## src/rtl/lc3b_fetch.sv

```systemverilog
// lc3b_fetch: instruction fetch sequencer between the control FSM and the
// instruction memory port. It holds the PC and issues one word read at a time.
// It delivers each returned word to the instruction register with a one-cycle
// ir_load strobe.
//
// A redirect (pc_load) that arrives while a read is outstanding squashes that
// read. The memory still completes it, but the returned word is dropped. A
// fresh request then goes out at the new target.
//
// A watchdog sets a sticky error when the memory keeps a request waiting too
// long.
//
// Parameters:
//   RESET_PC    PC after reset (bit 0 is cleared)
//   TIMEOUT     cycles REQ may wait for mem_resp before err_timeout; 0 = off
//
// Ports:
//   clk, reset          clock, asynchronous active-high reset
//   fetch_req           next-instruction request (honoured in IDLE only)
//   pc_load, pc_in      redirect strobe and target (bit 0 forced to 0)
//   mem_address         read address to instruction memory
//   mem_read            read request, held until mem_resp
//   mem_resp, mem_rdata completion pulse and read data
//   ir_load, ir_data    instruction register strobe and captured word
//   pc_out              current PC
//   busy                high while in REQ or DELIVER
//   err_timeout         sticky watchdog error
//
// state   | meaning
// --------+-----------------------------------------------------------
// IDLE    | waiting for fetch_req; redirects update pc directly
// REQ     | read outstanding (mem_read=1), or one-cycle gap after a squash
// DELIVER | ir_load asserted for this single cycle, then back to IDLE
module lc3b_fetch #(
   parameter logic [15:0] RESET_PC = 16'h0000,
   parameter int unsigned TIMEOUT  = 255
) (
   input  logic        clk,
   input  logic        reset,
   input  logic        fetch_req,
   input  logic        pc_load,
   input  logic [15:0] pc_in,
   output logic [15:0] mem_address,
   output logic        mem_read,
   input  logic        mem_resp,
   input  logic [15:0] mem_rdata,
   output logic        ir_load,
   output logic [15:0] ir_data,
   output logic [15:0] pc_out,
   output logic        busy,
   output logic        err_timeout
);

   typedef enum logic [1:0] {
      IDLE    = 2'd0,
      REQ     = 2'd1,
      DELIVER = 2'd2
   } state_t;

   localparam logic [15:0] TO = 16'(TIMEOUT);

   state_t      state;
   logic [15:0] pc;
   logic [15:0] req_addr;
   logic        squash;
   logic [15:0] wait_cnt;
   logic [15:0] wait_cnt_inc;
   logic [15:0] target;

   assign target       = pc_in & 16'hFFFE;
   assign wait_cnt_inc = wait_cnt + 16'd1;

   // While a squashed read is still outstanding, the memory must keep seeing
   // the address it was given. pc already points at the redirect target.
   assign mem_address = squash ? req_addr : {pc[15:1], 1'b0};
   assign pc_out      = pc;

   always_ff @(posedge clk or posedge reset) begin
      if (reset) begin
         state       <= IDLE;
         pc          <= RESET_PC & 16'hFFFE;
         req_addr    <= 16'h0000;
         ir_data     <= 16'h0000;
         ir_load     <= 1'b0;
         mem_read    <= 1'b0;
         squash      <= 1'b0;
         wait_cnt    <= 16'h0000;
         err_timeout <= 1'b0;
         busy        <= 1'b0;
      end else begin
         ir_load <= 1'b0;
         case (state)
            IDLE: begin
               if (pc_load)
                  pc <= target;
               if (fetch_req) begin
                  state    <= REQ;
                  mem_read <= 1'b1;
                  busy     <= 1'b1;
                  wait_cnt <= 16'h0000;
               end
            end

            REQ: begin
               if (!mem_read) begin
                  // Gap cycle after a squashed read. The memory sees mem_read
                  // fall, then a fresh request at the current pc.
                  mem_read <= 1'b1;
                  wait_cnt <= 16'h0000;
                  if (pc_load)
                     pc <= target;
               end else if (mem_resp) begin
                  mem_read <= 1'b0;
                  if (squash || pc_load) begin
                     if (pc_load)
                        pc <= target;
                     squash   <= 1'b0;
                     wait_cnt <= 16'h0000;
                  end else begin
                     ir_data <= mem_rdata;
                     pc      <= pc + 16'd2;
                     ir_load <= 1'b1;
                     state   <= DELIVER;
                  end
               end else begin
                  if (pc_load) begin
                     pc     <= target;
                     squash <= 1'b1;
                     // Capture the in-flight address only on the first
                     // redirect. Later redirects just move pc again.
                     if (!squash)
                        req_addr <= pc;
                  end
                  if (wait_cnt != TO)
                     wait_cnt <= wait_cnt_inc;
                  if ((TO != 16'h0000) && (wait_cnt_inc == TO))
                     err_timeout <= 1'b1;
               end
            end

            DELIVER: begin
               // The word is already in ir_data, so a redirect here only
               // moves pc.
               state <= IDLE;
               busy  <= 1'b0;
               if (pc_load)
                  pc <= target;
            end

            default: begin
               state    <= IDLE;
               mem_read <= 1'b0;
               busy     <= 1'b0;
               squash   <= 1'b0;
            end
         endcase
      end
   end

endmodule

```

## config.mk

```make
export PLATFORM = ihp-sg13g2
export DESIGN_NAME = lc3b_fetch
export DESIGN_NICKNAME = d
export VERILOG_FILES = /design/src/rtl/lc3b_fetch.sv
export SDC_FILE = /design/constraint.sdc
export NUM_CORES = 1
export LEC_CHECK = 0
export ABC_AREA = 1
export BUFFER_PORTS_ARGS = -buffer_cell sg13g2_buf_2
export CORE_UTILIZATION = 45
export DETAILED_ROUTE_END_ITERATION = 16
export MAX_ROUTING_LAYER = Metal4
export PLACE_DENSITY = 0.7
export SYNTH_ARGS = -nofsm -noshare
export SYNTH_HDL_FRONTEND = slang
export SYNTH_SLANG_ARGS = --single-unit
```

## constraint.sdc

```tcl
create_clock -name clk -period 2.2 [get_ports clk]
set_input_delay 0.11 -clock clk [delete_from_list [all_inputs] [get_ports clk]]
set_output_delay 0.11 -clock clk [all_outputs]
set_load 0.005 [all_outputs]
```

# Word level (Yosys, flattened, before mapping)

Index checks and enable logic that the tools add are counted.

Register bits after elaboration: 71
Input port bits: 37
Output and inout port bits: 52
Word-level logic and storage cells: 74

$add $sub $neg: 2
Equality and inequality tests: 12
Muxes and demuxes: 31
Bitwise logic cells: 6
Reduce and logical (&&, ||, !) cells: 13

Operators with widths:

| cell                                           | count |
|---|---|
| 2-to-1 mux 16 bit                              | 10 |
| case mux 16 bit (2 select lines)               | 2 |
| AND reduction 4 bit                            | 5 |
| adder 16 x 1 -> 16 bit, second input constant  | 1 |
| adder 16 x 2 -> 16 bit, second input constant  | 1 |
| == test 16 x 8 -> 1 bit, second input constant | 1 |
| != test 16 x 8 -> 1 bit, second input constant | 1 |
| 2-to-1 mux 1 bit                               | 11 |
| 2-to-1 mux 2 bit                               | 4 |
| != test 2 bit, second input constant           | 4 |
| != test 4 bit, second input constant           | 2 |
| != test 3 bit, second input constant           | 2 |
| inverter 1 bit                                 | 6 |
| AND reduction 5 bit                            | 1 |
| case mux 1 bit (2 select lines)                | 2 |
| case mux 2 bit (2 select lines)                | 1 |
| AND reduction 2 bit                            | 2 |
| nonzero test 2 bit                             | 2 |
| case mux 1 bit (3 select lines)                | 1 |
| == test 2 x 1 -> 1 bit, second input constant  | 1 |
| == test 2 bit, second input constant           | 1 |
| logical NOT 2 bit                              | 1 |
| OR reduction 2 bit                             | 1 |
| logical OR 1 bit                               | 1 |

# Logic depth before layout (Yosys ltp)

Gate-level depths: netlist (run 1).

Depth in word-level cells: 5
Mapped depth: 14
Gate-level depth less buffers: 14

# Worst setup path after synthesis (run 1)

Ideal clock, no wire load.

Kind: reg-to-reg
Start point: register wait_cnt[0]
End point: register err_timeout
Setup time: 119 ps
Data arrival time: 1,363 ps
Data required time: 2,081 ps
Setup slack: 718 ps
Stages on the path, launching flop included: 11
Path buffers: 0
Cell sequence: dfrbpq_1 -> nand2_2 -> nor3_2 -> nand3_1 -> nor3_2 -> nand4_1 -> nor2_2 -> nand3_1 -> xor2_1 -> nand2_1 -> nand2_1

Cells in the longest elaborated chain, start to end: 3

Ends and longest elaborated chain:

| item                                 | line | RTL |
|---|---|---|
| from (decl)                          | 66   | `logic [15:0] wait_cnt;` |
| from (signal assigned)               | 135  | `wait_cnt <= wait_cnt_inc;` |
| adder 16 x 1 -> 16 bit               | 71   | `assign wait_cnt_inc = wait_cnt + 16'd1;` |
| == test 16 x 8 -> 1 bit              | 136  | `if ((TO != 16'h0000) && (wait_cnt_inc == TO))` |
| AND reduction 4 bit (no source line) | --   |  |
| to (signal assigned)                 | 88   | `err_timeout <= 1'b0;` |
| to (signal assigned)                 | 137  | `err_timeout <= 1'b1;` |
| to (decl)                            | 51   | `output logic err_timeout` |

No other way between the ends.
A chain may end at the register's enable or synchronous reset.

# Final worst setup path (run 1)

Start point: register pc[1] (netlist: pc_out[1])
End point: register pc[15] (netlist: pc_out[15])

Cells in the longest elaborated chain, start to end: 5

Ends and longest elaborated chain:

| item                             | line | RTL |
|---|---|---|
| from (decl)                      | 63   | `logic [15:0] pc;` |
| from (signal assigned)           | 81   | `pc <= RESET_PC & 16'hFFFE;` |
| from (signal assigned)           | 95   | `pc <= target;` |
| from (signal assigned)           | 111  | `pc <= target;` |
| adder 16 x 2 -> 16 bit           | 121  | `pc <= pc + 16'd2;` |
| 2-to-1 mux 16 bit                | 114  | `if (squash \|\| pc_load) begin` |
| 2-to-1 mux 16 bit                | 112  | `end else if (mem_resp) begin` |
| 2-to-1 mux 16 bit                | 105  | `if (!mem_read) begin` |
| case mux 16 bit (2 select lines) | 92   | `case (state)` |

No other way between the ends.

==> key figures, run 1 <==
Min path
  • Hold WC Path Type: in -> reg

Setup path
  • Startpoint Class: flop
  • Reg2reg setup slack: 0.41 ns
  • CP Data Required Time: 2.40 ns
  • CP Data Arrival Time: 2.00 ns
  • Worst setup EP type: flop
  • Worst path slowest cell: nand4_1
  • Critical path fanouts, max: 5
  • CP peak stage delay: 0.32 ns
  • Worst-path cell chain: nand2_1 > nor3_2 > nand4_1 > nor3_2 > nand3_1 > nor3_2 > nand2_1 > nand2_1 > nand3_1 > a21oi_1
  • Crit path kind: reg -> reg

Clock network
  • Clock Latency Late Sink: 0.33 ns
  • Worst-path clk slew: 0.03 ns
  • Root buf cell: buf_4
  • CTS H-tree depth: 4
  • Num CTS Buffers: 17
  • CTS resizes: 0
  • CTS tree: done
  • CTS Buffer Depth: 2
  • Clock Sink Count: 71

Drt
  • Routed wire length per instance: 23.3 um
  • Vias per Instance: 5.68
  • Drt pass-1 iters: 4
  • Metal3 WL post-DR: 5110 um
  • DRT iter0 DRCs: 135
  • DRT antenna net count: 0
  • Metal4 wire length: 238 um
  • DRC Markers: 0
  • Routed Wire Length: 12500 um
  • Top sig layer: Metal4
  • WL Metal2: 7140 um
  • DR vias: 3047

Power
  • P_leak: 380 nW
  • Maximum vdd drop: 0.00795 V
  • PwrDens: 555 nW/um^2

Yosys
  • Yosys reg bits: 71
  • Area share of the largest cell type after synthesis: 55.5%
  • Synth warn: 1
  • Post-synthesis cell type count: 24
  • Synth top area cells: dfrbpq_1, nand2_1, o21ai_1, mux2_1, inv_1
  • Mapped Cells: 382
  • Syn_nets: 419
  • Average cell area after synthesis: 16.4 um^2
  • Synthesized area: 6270 um^2
  • Area leader, netlist: dfrbpq_1
  • Sequential area share after synthesis: 55.5%

Die
  • Die footprint: 23400 um^2
  • Core ar.: 13300 um^2
  • Die Ht: 153 um
  • Tap Count: 0
  • I/O Pins: 89
  • Die Wd: 153 um
  • Initial core utilization: 47.0%
  • Cell Rows: 30

Final layout
  • Nets: 566
  • Layout cell share with drive strength beyond 1: 21.8%
  • # diodes: 0
  • Final Util: 60.3%
  • Layout area overhead: 28.2%
  • Fill count: 709

STA
  • Maximum achievable frequency: 558 MHz
  • Final Hold Viols: 0
  • Final WS setup: 0.408 ns
  • Clock skew: 0.00462 ns
  • WHS: 0.0105 ns
  • Max-fanout violation count: 1
  • Pins Over Slew Limit: 0
  • Rel. slew slack: 87.5%
  • Fin crit period: 1.79 ns
  • Setup TNS: 0 ns
  • Fin crit share: 81.4%
  • Worst-margin pin slew: 0.314 ns
  • # setup viols final: 0
  • RSZ-0062 raised after global routing: false

Placement
  • RD Place Congestion: 0.618
  • Worst slack, placed: 0.448 ns
  • Hpwl dp: 9590 um
  • PortBufs: 87

Run status
  • Violated checks: fanout limit
  • Outcome: finished with violations

Global routing
  • Vias in the first global route: 3120
  • Initial antenna violation count: 0
  • Largest net degree at the start of global routing: 17
  • GRT Util Overall: 10.2%
  • Global-route wire length before repair: 19600 um
  • Gr ovfl total: 0

Flow run
  • Maxcap violations: 0
[cell usage in the layout, fill, tap and decap left out]
| master | netlist | final |
|---|---|---|
| buf_4 | 0 | 2 |
| dfrbpq_1 | 71 | 71 |
| nor3_2 | 6 | 6 |
| nor3_1 | 4 | 4 |
| a22oi_1 | 13 | 13 |
| a21oi_1 | 23 | 23 |
| and2_1 | 1 | 1 |
| nor4_1 | 2 | 2 |
| nand2_1 | 73 | 73 |
| nand2b_1 | 6 | 6 |
| buf_8 | 0 | 16 |
| nand4_1 | 2 | 2 |
| a21o_1 | 1 | 1 |
| nor2_2 | 1 | 1 |
| inv_1 | 41 | 50 |
| buf_1 | 17 | 29 |
| mux2_1 | 16 | 16 |
| nand2_2 | 2 | 2 |
| dlygate4sd3_1 | 0 | 25 |
| xor2_1 | 1 | 1 |
| and3_1 | 1 | 1 |
| buf_2 | 0 | 90 |
| nand3_1 | 23 | 23 |
| xnor2_1 | 9 | 9 |
| nand3b_1 | 2 | 2 |
| a221oi_1 | 3 | 3 |
| o21ai_1 | 50 | 50 |
| nor2_1 | 14 | 14 |
[per-layer routing]
metal	vias to the layer above	GRT usage, %
Metal3	51	10.7
Metal2	1359	19.6
Metal5	-	-
Metal4	0	0
Metal1	1637	-
[worst max-delay path: cells and delay by family (launching register included)]
kind            cells  cell delay [ns]
simple gates        9             1.38
flops               1             0.21
compound gates      1             0.07
[synthesized netlist by cell type, drive strengths merged]
master,number
nand4,2
xnor2,9
a21o,1
nor2,15
nand3b,2
a221oi,3
inv,41
a22oi,13
nor3,10
and2,1
and3,1
nand2b,6
xor2,1
a21oi,23
mux2,16
o21ai,50
nor4,2
nand2,75
nand3,23
dfrbpq,71
buf,17
[timing repair]
action,in CTS,in global routing
hold endpoints to repair,22,3
setup buffers,0,0
hold buffers,22,3
[final timing paths]
path                                      endpoint                    start  cells past startpoint
max                         pc_out[15]$_DFFE_PP0P_    pc_out[1]$_DFFE_PP0P_                     10
min                          pc_out[1]$_DFFE_PP0P_                 pc_in[1]                      3
max reg2reg                 pc_out[15]$_DFFE_PP0P_    pc_out[1]$_DFFE_PP0P_                     10
min reg2reg                err_timeout$_DFFE_PP0P_  err_timeout$_DFFE_PP0P_                      2
max in group asynchronous  req_addr[2]$_DFFE_PP0P_                    reset                      5
min in group asynchronous  ir_data[10]$_DFFE_PP0P_                    reset                      2
[metrics by stage]
stage | instances | total power [mW] | instance area (um^2)
global placement | 485 | 3.51 | 7190
detailed placement | 485 | 3.55 | 7190
global route | 536 | 4.71 | 8040
floorplan | 382 | 3.02 | 6270
finish | 536 | 4.46 | 8040
CTS | 533 | 4.49 | 7990
[power breakdown]
group,total [mW],internal [mW],switching (mW)
sequential,2.46,2.30,0.162
clock,0.912,0.559,0.353
combinational,1.09,0.514,0.575
total,4.46,3.37,1.09
[layout make-up]
class	count	area (um^2)	area share, %
repair buffers	145	1450	18.0
multi-input cells	253	2450	30.4
clock inverters	9	49.0	0.609
flip-flops and latches	71	3480	43.3
inverters	41	223	2.78
clock buffers	17	392	4.87
[cell families (layout without fill, tap and decap cells)]
family | after synthesis | after routing | share of synthesized area, %
AND/OR/NAND/NOR | 137 | 137 | 18.4
AO/OA/AOI/OAI | 90 | 90 | 13.7
flip-flops | 71 | 71 | 55.5
buffers and inverters | 58 | 212 | 5.53
multiplexers | 16 | 16 | 4.63
XOR/XNOR | 10 | 10 | 2.31
[flip-flops by register name, summed over array words and instances, names as in the netlist]
| name | flops |
|---|---|
| busy | 1 |
| err_timeout | 1 |
| ir_data | 16 |
| ir_load | 1 |
| mem_read | 1 |
| pc_out | 16 |
| req_addr | 16 |
| squash | 1 |
| state | 2 |
| wait_cnt | 16 |
No activity file was read; power rests on OpenSTA's default activity.
==> run 2: changes to the inputs <==
--- a/config.mk
+++ b/config.mk
@@ -5,12 +5,12 @@
 export SDC_FILE = /design/constraint.sdc
 export NUM_CORES = 1
 export LEC_CHECK = 0
-export ABC_AREA = 1
+export ABC_AREA = 0
 export BUFFER_PORTS_ARGS = -buffer_cell sg13g2_buf_2
 export CORE_UTILIZATION = 45
 export DETAILED_ROUTE_END_ITERATION = 16
 export MAX_ROUTING_LAYER = Metal4
-export PLACE_DENSITY = 0.7
+export PLACE_DENSITY = 0.72
 export SYNTH_ARGS = -nofsm -noshare
 export SYNTH_HDL_FRONTEND = slang
 export SYNTH_SLANG_ARGS = --single-unit
==> constraint.sdc (replaced) <==
create_clock -name clk -period 1.5 [get_ports clk]
set_input_delay 0.075 -clock clk [delete_from_list [all_inputs] [get_ports clk]]
set_output_delay 0.075 -clock clk [all_outputs]
set_load 0.005 [all_outputs]
==> run 2 against run 1 <==
- non-clock buffer count is 24 higher
- sequential share of layout area is 1.7 points lower
- clock power is 48% higher
- combinational power is 61% higher
- total power is 50% higher
- the run still ends with fanout limit unresolved
- sequential power is 45% higher
- global-route usage is 0.67 points higher
- sequential cell count stayed put
- critical path depth is 6 lower
- register-to-register slack worse by 0.24 ns
==> key figures, run 2 <==
Global routing
  • Gr ovfl total: 0
  • Initial antenna violation count: 0
  • GRT Util Overall: 10.8%
  • Largest net degree at the start of global routing: 17
  • Vias in the first global route: 3219
  • Global-route wire length before repair: 21200 um

STA
  • Rel. slew slack: 82.7%
  • Pins Over Slew Limit: 0
  • RSZ-0062 raised after global routing: false
  • Maximum achievable frequency: 720 MHz
  • Final Hold Viols: 0
  • Fin crit period: 1.39 ns
  • Max-fanout violation count: 1
  • Setup TNS: 0 ns
  • Clock skew: 0.00369 ns
  • # setup viols final: 0
  • Fin crit share: 92.6%
  • Worst-margin pin slew: 0.433 ns

Yosys
  • Yosys reg bits: 71
  • Syn_nets: 385
  • Synthesized area: 6400 um^2
  • Mapped Cells: 348
  • Synth top area cells: dfrbpq_1, mux2_1, o21ai_1, nor2_1, a21oi_1
  • Sequential area share after synthesis: 54.4%
  • Average cell area after synthesis: 18.4 um^2
  • Most common cell in the netlist: dfrbpq_1
  • Area leader, netlist: dfrbpq_1
  • Post-synthesis cell type count: 31
  • Synth warn: 1
  • Top FF cell, synth: dfrbpq_1
  • Area share of the largest cell type after synthesis: 54.4%
  • Synth cell count leaders: dfrbpq_1, o21ai_1, mux2_1

Setup path
  • Worst setup EP type: primary output
  • CP Data Required Time: 1.42 ns
  • CP Data Arrival Time: 1.31 ns
  • Critical path fanouts, max: 8
  • Crit path kind: reg -> out
  • Startpoint Class: flop

Die
  • Initial core utilization: 46.1%
  • Core ar.: 13900 um^2
  • Die Ht: 154 um
  • I/O Pins: 89
  • Cell Rows: 31
  • Tap Count: 0
  • Die Wd: 154 um
  • Die footprint: 23800 um^2

Final layout
  • Final Util: 60.3%
  • Nets: 555
  • # diodes: 0
  • Layout area overhead: 30.8%
  • Commonest non-fill, non-tap cell in the layout: buf_2
  • Most frequent cells in the layout: buf_2, dfrbpq_1, buf_1
  • Fin cells: 525
  • Layout cell share with drive strength beyond 1: 21.9%

Flow run
  • Maxcap violations: 0

Clock network
  • CTS resizes: 0
  • CTS tree: done
  • Clock Latency Late Sink: 0.34 ns
  • CTS Buffer Depth: 2
  • Num CTS Buffers: 17
  • Clock Sink Count: 71
  • Worst-path clk slew: 0.03 ns
  • Root buf cell: buf_4
  • CTS H-tree depth: 4

Placement
  • Hpwl dp: 10200 um
  • RD Place Congestion: 0.690
  • PortBufs: 87
  • Placed instance count: 466

Power
  • P_leak: 407 nW
  • Seq pwr share: 53.4%
  • Combinational group share of total power: 26.4%
  • P_int: 5.11 mW
  • Clock power frac: 20.2%
  • Switch Pwr: 1.57 mW
  • Maximum vdd drop: 0.0152 V
  • Switching share of power: 23.6%
  • PwrDens: 798 nW/um^2

Drt
  • DRC Markers: 0
  • DRT iter0 DRCs: 234
  • Drt pass-1 iters: 4
  • Metal3 WL post-DR: 5540 um
  • Metal4 wire length: 538 um
  • DRT antenna net count: 0
  • WL Metal2: 7470 um
  • Routed Wire Length: 13600 um
  • Vias per Instance: 6.10
  • DR vias: 3205
  • Routed wire length per instance: 25.8 um

Run status
  • Violated checks: fanout limit
  • Outcome: finished with violations

Min path
  • Hold WC Path Type: in -> reg
==> run 2: cell types whose count changed after synthesis, moves of 7 or more <==
cell | previous run | this run
nand2_1 | 73 | 22
mux2_1 | 16 | 42
inv_1 | 41 | 20
nand3_1 | 23 | 11
nor2_1 | 14 | 25
nand4_1 | 2 | 11
nor3_1 | 4 | 13
xnor2_1 | 9 | 0
a21o_1 | 1 | 9
or2_1 | 0 | 8
o21ai_1 | 50 | 43
==> run 2: timing repair <==
action                                  4_1_cts  5_1_grt
setup buffers                                 0        2
endpoints found under the hold margin        31        0
hold buffers                                 31        0
endpoints found under the setup margin        0        7
==> run 2: path summary, 6_finish.rpt <==
path                                       from                 endpoint  slack, ns  depth (start not counted)
min in group asynchronous                 reset   ir_data[9]$_DFFE_PP0P_       0.02                          2
max reg2reg                state[1]$_DFFE_PP0P_   pc_out[15]$_DFFE_PP0P_       0.17                          6
min reg2reg                    busy$_DFFE_PP0P_         busy$_DFFE_PP0P_       0.28                          2
max in group asynchronous                 reset  req_addr[7]$_DFFE_PP0P_       0.98                          4
max                          squash$_DFFE_PP0P_           mem_address[7]       0.11                          4
min                                    pc_in[2]    pc_out[2]$_DFFE_PP0P_       0.01                          3
==> run 2: layer usage <==
metal	vias to the layer above	part of all wire (%)	track usage, %
Metal1	1655	-	-
Metal3	95	41	11.2
Metal2	1455	55	20.8
Metal5	-	0	-
Metal4	0	4.0	0.443
==> run 2: through the flow <==
| step | power (mW) | cell area (um^2) | hold WS [ns] | worst slack (ns) |
|---|---|---|---|---|
| after CTS | 6.70 | 8350 | 0.00704 | 0.0930 |
| after global placement | 5.22 | 7400 | 0.264 | 0.183 |
| final | 6.68 | 8370 | 0.0146 | 0.112 |
| after floorplan | 4.54 | 6400 | 0.199 | 0.265 |
| after global routing | 7.04 | 8370 | 0.00321 | 0.000646 |
| after detailed placement | 5.29 | 7400 | 0.265 | 0.124 |
==> run 2: critical path, stage by stage, from the launching register on <==
cell	delay, ns
dfrbpq_1	0.27
buf_1	0.17
buf_1	0.24
mux2_1	0.22
buf_2	0.08
==> run 2: final cells by class <==
cell class / count / area [um^2]
flip-flops and latches: 71 / 3480
inverters: 20 / 111
multi-input cells: 239 / 2630
clock inverters: 9 / 49.0
repair buffers: 169 / 1710
fillers: 704 / 5520
clock buffers: 17 / 392
==> run 2: cell families (layout without fill, tap and decap cells) <==
group | count (synthesis) | count (layout) | synth area share, %
buffers and inverters | 38 | 215 | 4.54
XOR/XNOR | 2 | 2 | 0.454
AND/OR/NAND/NOR | 113 | 113 | 16.2
flip-flops | 71 | 71 | 54.4
AO/OA/AOI/OAI | 82 | 82 | 12.6
multiplexers | 42 | 42 | 11.9
==> run 2: power groups by stage <==
stage                     registers, mW  clock network (mW)  logic, mW
after floorplan                    3.55                   0      0.986
after global placement             3.57                   0       1.65
after detailed placement           3.59                   0       1.69
after CTS                          3.57                1.37       1.75
after global routing               3.63                1.46       1.94
final                              3.57                1.35       1.76
==> run 3: changes to the inputs <==
--- a/config.mk
+++ b/config.mk
@@ -6,11 +6,13 @@
 export NUM_CORES = 1
 export LEC_CHECK = 0
 export ABC_AREA = 0
-export BUFFER_PORTS_ARGS = -buffer_cell sg13g2_buf_2
+export CORE_ASPECT_RATIO = 0.7
 export CORE_UTILIZATION = 45
+export CTS_CLUSTER_SIZE = 5
 export DETAILED_ROUTE_END_ITERATION = 16
+export DONT_BUFFER_PORTS = 1
 export MAX_ROUTING_LAYER = Metal4
-export PLACE_DENSITY = 0.72
+export PLACE_DENSITY = 0.64
 export SYNTH_ARGS = -nofsm -noshare
 export SYNTH_HDL_FRONTEND = slang
 export SYNTH_SLANG_ARGS = --single-unit
==> run 3 against run 2 <==
- the run still ends with fanout limit unresolved
- sequential power about the same
- global-route usage is 0.16 points lower
- cell area down 4.4%
- register-to-register slack about the same
- die area grew 0.56%
- critical path depth unchanged
- highest routed layer unchanged
- largest cell class unchanged
==> key figures, run 3 (synthesized netlist as in run 2, its figures left out) <==
Run status
  • Outcome: finished with violations
  • Violated checks: fanout limit

Global routing
  • GRT Util Overall: 10.7%
  • Vias in the first global route: 3056
  • Gr ovfl total: 0
  • Global-route wire length before repair: 20800 um
  • Initial antenna violation count: 0
  • Largest net degree at the start of global routing: 17

Power
  • P_leak: 436 nW
  • PwrDens: 904 nW/um^2
  • Maximum vdd drop: 0.00988 V

Clock network
  • CTS Buffer Depth: 2
  • Clock Latency Late Sink: 0.30 ns
  • Worst-path clk slew: 0.03 ns
  • Clock Sink Count: 71
  • Root buf cell: buf_8
  • # Post-CTS Setup Buffers: 0
  • Num CTS Buffers: 17
  • CTS tree: done
  • CTS H-tree depth: 4
  • CTS resizes: 0

STA
  • Clock skew: 0.0151 ns
  • Fin crit period: 1.36 ns
  • Max-fanout violation count: 1
  • Rel. slew slack: 83.0%
  • Worst-margin pin slew: 0.427 ns
  • Maximum achievable frequency: 733 MHz
  • # setup viols final: 0
  • RSZ-0062 raised after global routing: false
  • Pins Over Slew Limit: 0
  • Setup TNS: 0 ns
  • Fin crit share: 91.0%
  • Final WS setup: 0.135 ns
  • Final Hold Viols: 0

Setup path
  • Critical path's top delay family: buffers and inverters
  • Worst-path cell chain: buf_1 > buf_1 > buf_1 > mux2_1
  • CP Data Arrival Time: 1.29 ns
  • Startpoint Class: flop
  • Worst setup EP type: primary output
  • Critical path fanouts, max: 8
  • Worst path slowest cell: mux2_1
  • CP Data Required Time: 1.42 ns
  • Crit path kind: reg -> out
  • WP buf/inv: 3
  • Crit path top cell by count: buf_1
  • CP peak stage delay: 0.22 ns

Drt
  • Routed wire length per instance: 29.8 um
  • Vias per Instance: 6.43
  • DRT iter0 DRCs: 123
  • DRT antenna net count: 0
  • DR vias: 2850
  • Routed Wire Length: 13200 um
  • Drt pass-1 iters: 4
  • DRC Markers: 0

Die
  • Die Wd: 178 um
  • Tap Count: 0
  • I/O Pins: 89
  • Die Ht: 135 um
  • Cell Rows: 26
  • Die footprint: 23900 um^2
  • Core ar.: 14000 um^2
  • Initial core utilization: 45.8%

Final layout
  • # diodes: 0
  • Post-route cell area: 8010 um^2
  • Layout cell share with drive strength beyond 1: 6.77%
  • Commonest non-fill, non-tap cell in the layout: dfrbpq_1
  • Layout area overhead: 25.1%
  • Nets: 473
  • Most frequent cells in the layout: dfrbpq_1, o21ai_1, buf_1

Placement
  • Hpwl dp: 9430 um
  • Worst slack, placed: 0.155 ns
  • RD Place Congestion: 0.594
  • Placed cell area: 6600 um^2
  • PortBufs: 0

Min path
  • Hold WC Path Type: in -> reg

Flow run
  • Maxcap violations: 0
[run 3: power breakdown]
group | switching, mW | internal, mW
Combinational | 0.696 | 0.664
Clock | 0.668 | 1.61
Sequential | 0.266 | 3.33
Total | 1.63 | 5.60
[run 3: per-layer routing]
metal	global-route usage (%)	routed length, um
Metal2	17.7	6440
Metal3	13.5	6560
Metal4	0	185
Metal5	-	0
[run 3: area by class of cell]
cell class / count / area, um^2
clock inverter: 9 / 49.0
multi-input combinational: 239 / 2630
sequential: 71 / 3480
fill: 716 / 5960
clock buffer: 17 / 749
inverter: 20 / 111
timing repair buffer: 87 / 987
[run 3: worst paths after layout]
kind / start / end / slack (ns) / cells past startpoint
min: fetch_req / mem_read$_DFFE_PP0P_ / 0.02 / 2
min in group asynchronous: reset / ir_data[4]$_DFFE_PP0P_ / 0.37 / 2
max reg2reg: pc_out[8]$_DFFE_PP0P_ / pc_out[15]$_DFFE_PP0P_ / 0.16 / 5
max: squash$_DFFE_PP0P_ / mem_address[12] / 0.14 / 4
min reg2reg: wait_cnt[15]$_DFFE_PP0P_ / wait_cnt[15]$_DFFE_PP0P_ / 0.30 / 1
max in group asynchronous: reset / wait_cnt[1]$_DFFE_PP0P_ / 0.65 / 4
[run 3: what timing repair did]
action,in CTS,in global routing
hold buffers,36,0
hold endpoints to repair,38,0
endpoints found under the setup margin,0,0
[run 3: metrics by stage]
| stage | hold slack (ns) | power [mW] | utilization [%] | std cells |
|---|---|---|---|---|
| after floorplan | 0.199 | 4.54 | - | 348 |
| final | 0.0151 | 7.23 | 57.3 | 443 |
| after global routing | 0.0353 | 7.57 | 57.3 | 443 |
| after CTS | 0.00632 | 7.27 | 57.2 | 441 |
| after global placement | 0.205 | 4.87 | 47.3 | 379 |
| after detailed placement | 0.205 | 4.91 | 47.3 | 379 |
[run 3: worst register-to-register path, delay by kind of cell (launching register included)]
kind	cells	stage delay [ns]
AOI/OAI and AO/OA	1	0.08
xor gates and xnor gates	1	0.13
DFF	1	0.25
and+or+nand+nor	3	0.76
